--- config.mk ---
export PLATFORM = asap7
export DESIGN_NAME = exc_ctrl
export DESIGN_NICKNAME = d
export VERILOG_FILES = /design/src/rtl/exc_pkg.sv /design/src/rtl/irq_sync_edge.sv /design/src/rtl/exc_ctrl.sv
export SDC_FILE = /design/constraint.sdc
export NUM_CORES = 1
export LEC_CHECK = 0
export BUFFER_PORTS_ARGS = -buffer_cell BUFx2_ASAP7_75t_R
export CAP_MARGIN = 20
export CORE_MARGIN = 0.5
export CORE_UTILIZATION = 46
export CORNER = WC
export CTS_BUF_LIST = BUFx4_ASAP7_75t_R
export CTS_CLUSTER_SIZE = 25
export DETAILED_ROUTE_END_ITERATION = 12
export HOLD_SLACK_MARGIN = 2.0
export PLACE_DENSITY = 0.72
export SLEW_MARGIN = 20
export SYNTH_ARGS = -nofsm -noshare
export SYNTH_HDL_FRONTEND = slang
export SYNTH_SLANG_ARGS = --single-unit
--- constraint.sdc ---
# times in ps, capacitances in fF
create_clock -name clk -period 600 [get_ports clk]
set_input_delay 120 -clock clk [delete_from_list [all_inputs] [get_ports clk]]
set_output_delay 120 -clock clk [all_outputs]
set_load 0.5 [all_outputs]
--- src/rtl/exc_pkg.sv ---
`default_nettype none
// ============================================================================
// Module      : exc_pkg
// Description : Cause codes and CP0 status bit positions for the exception
//               arbiter.
// Revision    : 1.0 - initial release
// ============================================================================
package exc_pkg;

    localparam logic [4:0] EXC_INT = 5'd0;
    localparam logic [4:0] EXC_SYS = 5'd8;
    localparam logic [4:0] EXC_BP  = 5'd9;
    localparam logic [4:0] EXC_TR  = 5'd13;

    localparam int ST_IE  = 0;
    localparam int ST_SYS = 1;
    localparam int ST_BP  = 2;
    localparam int ST_TR  = 3;
    localparam int ST_INT = 4;

endpackage
`default_nettype wire

--- src/rtl/irq_sync_edge.sv ---
`default_nettype none
// ============================================================================
// Module      : irq_sync_edge
// Description : Multi-flop synchronizer for one asynchronous level line,
//               followed by a single-cycle rising-edge pulse.
// Revision    : 1.0 - initial release
// ============================================================================
module irq_sync_edge #(
    parameter int SYNC_STAGES = 2
) (
    input  logic clk,
    input  logic rst,
    input  logic i_async,
    output logic o_rise
);

    logic [SYNC_STAGES-1:0] r_sync;
    logic                   r_prev;

    always_ff @(posedge clk) begin
        if (rst) begin
            r_sync <= '0;
            r_prev <= 1'b0;
        end else begin
            r_sync <= {r_sync[SYNC_STAGES-2:0], i_async};
            r_prev <= r_sync[SYNC_STAGES-1];
        end
    end

    assign o_rise = r_sync[SYNC_STAGES-1] & ~r_prev;

endmodule
`default_nettype wire

--- src/rtl/exc_ctrl.sv ---
`default_nettype none
// ============================================================================
// Module      : exc_ctrl
// Description : Exception/interrupt arbiter feeding CP0: instruction
//               exceptions, synchronized external IRQs and a compare timer.
// Revision    : 1.0 - initial release
// ============================================================================
module exc_ctrl
    import exc_pkg::*;
#(
    parameter int N_IRQ       = 4,
    parameter int SYNC_STAGES = 2,
    parameter int TIMER_W     = 32
) (
    input  logic               clk,
    input  logic               rst,
    input  logic               syscall,
    input  logic               brk,
    input  logic               teq_trap,
    input  logic               eret,
    input  logic               mtc0,
    input  logic [31:0]        status,
    input  logic [N_IRQ-1:0]   irq,
    input  logic               cmp_we,
    input  logic [TIMER_W-1:0] cmp_wdata,
    output logic               exception,
    output logic [4:0]         cause,
    output logic [3:0]         irq_id,
    output logic [N_IRQ:0]     irq_pending,
    output logic [TIMER_W-1:0] count
);

    logic [N_IRQ-1:0]   w_rise;
    logic [N_IRQ-1:0]   r_pend;
    logic               r_tpend;
    logic [TIMER_W-1:0] r_count;
    logic [TIMER_W-1:0] r_cmp;
    logic [N_IRQ:0]     w_pend_all;
    logic               w_ie;
    logic               w_sys;
    logic               w_bp;
    logic               w_tr;
    logic               w_instr;
    logic               w_int_take;
    logic               w_match;
    logic [3:0]         w_low_id;
    logic [N_IRQ:0]     w_low_vec;
    logic [N_IRQ:0]     w_take_vec;
    logic               w_unused_status;

    generate
        for (genvar gi = 0; gi < N_IRQ; gi++) begin : g_sync
            irq_sync_edge #(
                .SYNC_STAGES (SYNC_STAGES)
            ) u_sync (
                .clk     (clk),
                .rst     (rst),
                .i_async (irq[gi]),
                .o_rise  (w_rise[gi])
            );
        end
    endgenerate

    assign w_pend_all      = {r_tpend, r_pend};
    assign w_unused_status = &{1'b0, status[31:5]};

    assign w_ie    = status[ST_IE];
    assign w_sys   = w_ie & syscall  & status[ST_SYS];
    assign w_bp    = w_ie & brk      & status[ST_BP];
    assign w_tr    = w_ie & teq_trap & status[ST_TR];
    assign w_instr = w_sys | w_bp | w_tr;

    // Masked instruction exceptions do not block a pending interrupt.
    assign w_int_take = (|w_pend_all) & w_ie & status[ST_INT] & ~w_instr & ~eret & ~mtc0;

    // Descending scan so the lowest set index is the one left standing.
    always_comb begin
        w_low_id  = 4'd0;
        w_low_vec = '0;
        for (int i = N_IRQ; i >= 0; i--) begin
            if (w_pend_all[i]) begin
                w_low_id  = 4'(i);
                w_low_vec = (N_IRQ+1)'(1) << i;
            end
        end
    end

    assign w_take_vec = w_int_take ? w_low_vec : '0;

    always_comb begin
        exception = 1'b0;
        cause     = EXC_INT;
        irq_id    = 4'd0;
        if (w_sys) begin
            exception = 1'b1;
            cause     = EXC_SYS;
        end else if (w_bp) begin
            exception = 1'b1;
            cause     = EXC_BP;
        end else if (w_tr) begin
            exception = 1'b1;
            cause     = EXC_TR;
        end else if (w_int_take) begin
            exception = 1'b1;
            irq_id    = w_low_id;
        end
    end

    assign w_match = (r_count == r_cmp) && (r_cmp != '0);

    always_ff @(posedge clk) begin
        if (rst) begin
            r_pend  <= '0;
            r_tpend <= 1'b0;
            r_count <= '0;
            r_cmp   <= '0;
        end else begin
            // A fresh edge on the same edge as the take keeps the bit set.
            r_pend  <= w_rise | (r_pend & ~w_take_vec[N_IRQ-1:0]);
            r_count <= r_count + TIMER_W'(1);
            if (cmp_we) begin
                r_cmp   <= cmp_wdata;
                r_tpend <= 1'b0;
            end else begin
                r_tpend <= w_match | (r_tpend & ~w_take_vec[N_IRQ]);
            end
        end
    end

    assign irq_pending = w_pend_all;
    assign count       = r_count;

endmodule
`default_nettype wire

==> flow_metrics.py <==
metrics = {
    "run_status": {
        "status": "completed",
    },
    "placed_design": {
        "dpl.hpwl_um": 784,
        "gp_congestion": 0.542,
        "dpl_worst_slack_ps": 93.1,
        "dp_cells": 556,
        "port_buffers": 92,
    },
    "timing": {
        "finalHoldViolations": 0,
        "tightest_slew_ps": 153,
        "max_freq_ghz": 1.71,
        "min_period_ps": 583,
        "fin_ws_ps": 16.5,
        "period_share_pct": 97.2,
        "finalSetupViolations": 0,
        "skew_ps": 5.94,
        "drv_slew": 0,
        "slew_headroom_pct": 52.2,
    },
    "floorplanning": {
        "initial_core_util_pct": 46.7,
        "core-area_sq_um": 123,
        "io_pins": 123,
        "rows": 41,
        "dieArea_sq_um": 148,
        "die_y_um": 12.2,
        "die-width_um": 12.2,
    },
    "route": {
        "wl_m4_um": 88,
        "route.m3.wl_um": 460,
        "vias": 3796,
        "drt_iter0_markers": 88,
        "ant_nets": 0,
        "wl_um": 1000,
        "wl_m2_um": 417,
        "dr.pass1.iters": 4,
        "drc": 0,
        "vias_per_cell": 6.57,
        "wl_per_cell_um": 1.73,
    },
    "clock_network": {
        "worst_skew_pair.late_latency_ps": 92,
        "h-tree-depth": 3,
        "clockBufferDepth": 2,
        "path_clk_slew_ps": 38,
        "cts_inserted_buffers": 9,
        "cts.sink_count": 81,
        "cts_root_buffer": "BUFx4",
        "cts_hold_buffers": 0,
        "postCtsSetupRepairBufs": 0,
        "post_cts_resized": 0,
        "cts_tree": "built",
    },
    "worst_setup_path": {
        "regToRegStartpoint": "count[1]",
        "critical_path_class": "flip-flop to primary output",
        "crit_fanout": 5,
        "worstSetupStartpoint": "r_pend[2]",
        "critPathArrivalTime_ps": 463,
        "end_kind": "primary output",
        "cp.required_ps": 480,
        "regToRegSetupSlack_ps": 102,
        "cp-start-kind": "flip-flop",
    },
    "layout": {
        "layout_commonest_cell": "BUFx2",
        "nets": 568,
        "seq_area_sq_um": 23.6,
        "diodes": 0,
        "multi_input_area_sq_um": 27.0,
        "final_cell_mix": "101 x BUFx2, 81 x DFFHQNx1, 48 x NAND2x1",
        "fillCellCount": 644,
        "fin_cells": 578,
        "areaGrowthSynthToFinish_pct": 12.0,
        "drive_gt1_share_pct": 44.2,
    },
    "power": {
        "ir_drop_uv": 1580,
        "leakage_nw": 789,
        "power.density_mw_per_mm2": 3620,
    },
    "grt": {
        "grt_pass1_wl_um": 1620,
        "grt_max_degree": 37,
        "grt_util_all_layers_pct": 8.43,
        "top_usage_layer": "M2",
        "grtUsagem3_pct": 15.6,
        "grt-ovfl-total": 0,
        "use_m4_pct": 2.93,
        "grt_pass1_vias": 3498,
        "m2_usage_pct": 20.1,
    },
    "synthesis": {
        "synth_area_per_cell_sq_um": 0.131,
        "synthCells": 438,
        "netlist_area_sq_um": 57.2,
        "ys_ff_latch": 81,
        "ys_types": 30,
        "yosysWarnings": 1,
        "synth-seq-area-share_pct": 41.3,
    },
    "hold_path": {
        "hold_start": "irq[1]",
        "hp-class": "primary input to flip-flop",
    },
    "flow_run": {
        "maxCapViolations": 0,
    },
}
[worst max-delay path: stages, from the launching register on]
cell and delay [ps]:
DFFHQNx1 101, AND5x1 52, OR4x1 74, NOR2x1 35
AND5x1 74, BUFx2 35
[kinds of logic (layout without fill, tap and decap cells)]
| kind of cell | after synthesis | in the layout | share of synthesized area [%] |
|---|---|---|---|
| buf+inv | 108 | 164 | 11.6 |
| compound gates | 63 | 63 | 13.1 |
| other cells | 1 | 3 | 0.0764 |
| flops | 81 | 81 | 41.3 |
| simple gates | 149 | 149 | 23.9 |
| xor+xnor | 36 | 36 | 10.1 |
[flip-flops by register name (all words and copies together) (netlist names)]
register / flops
r_pend: 4
r_cmp: 32
g_sync.u_sync.r_sync: 8
g_sync.u_sync.r_prev: 4
r_tpend: 1
count: 32
[worst paths after layout]
path,endpoint,depth (start not counted)
worst max-delay path,irq_id[2],5
worst min-delay path,g_sync[1].u_sync.r_sync[0],2
worst max register to register,count[22],5
worst min register to register,g_sync[3].u_sync.r_sync[1],1
[Yosys cell counts]
master | number | area [sq um]
DFFHQNx1 | 81 | 23.6
BUFx2 | 60 | 4.37
NAND2x1 | 48 | 4.20
INVx1 | 46 | 2.01
OA211x2 | 35 | 4.08
XOR2x2 | 29 | 4.65
AND3x1 | 19 | 1.66
AND2x2 | 16 | 1.40
OR3x1 | 15 | 1.31
OR4x1 | 13 | 1.33
NOR2x1 | 9 | 0.787
OAI21x1 | 9 | 1.05
OR2x2 | 9 | 0.787
OR5x1 | 7 | 0.816
XNOR2x2 | 7 | 1.12
AND5x1 | 6 | 0.700
AND4x1 | 5 | 0.510
AOI21x1 | 5 | 0.583
AO21x1 | 3 | 0.262
OAI22x1 | 3 | 0.437
AO221x1 | 2 | 0.292
AO22x1 | 2 | 0.262
AO32x1 | 2 | 0.233
AND3x2 | 1 | 0.102
AOI211x1 | 1 | 0.175
BUFx3 | 1 | 0.0875
BUFx6f | 1 | 0.146
OA21x2 | 1 | 0.102
OR3x2 | 1 | 0.102
TIELOx1 | 1 | 0.0437
[cell type report]
type	instances	area share, %
sequential	81	36.8
clock inverter	6	0.682
multi-input combinational	248	42.0
inverter	46	3.21
tie	3	0.205
tap	82	3.73
timing repair buffer	103	11.9
clock buffer	9	1.43
[per-layer routing]
metal	vias up	part of all wire, %
M7	-	0
M6	0	0
M5	0	3.3
M4	46	8.8
M3	223	46
M2	1992	42
M1	1535	-
[metrics by stage]
stage                     TNS [ps]  cell area [sq um]  total power [W]  utilization [%]  hold slack (ps)
after floorplan                  0               57.3         0.000166                -             71.7
after global placement           0               62.3         0.000170             50.8             72.3
after detailed placement         0               62.3         0.000170             50.8             72.5
after CTS                        0               63.6         0.000233             51.9             51.7
after global routing       -0.0293               64.1         0.000239             52.3             46.9
final                            0               64.1         0.000232             52.3             53.5
[power breakdown]
part	total [W]	leakage, nW	switching, W	internal, W
registers	0.000135	218	0.00000501	0.000130
clock network	0.0000664	21.2	0.0000421	0.0000243
logic	0.0000303	550	0.0000112	0.0000186
total	0.000232	789	0.0000584	0.000173
(Power assumes the default switching activity.)
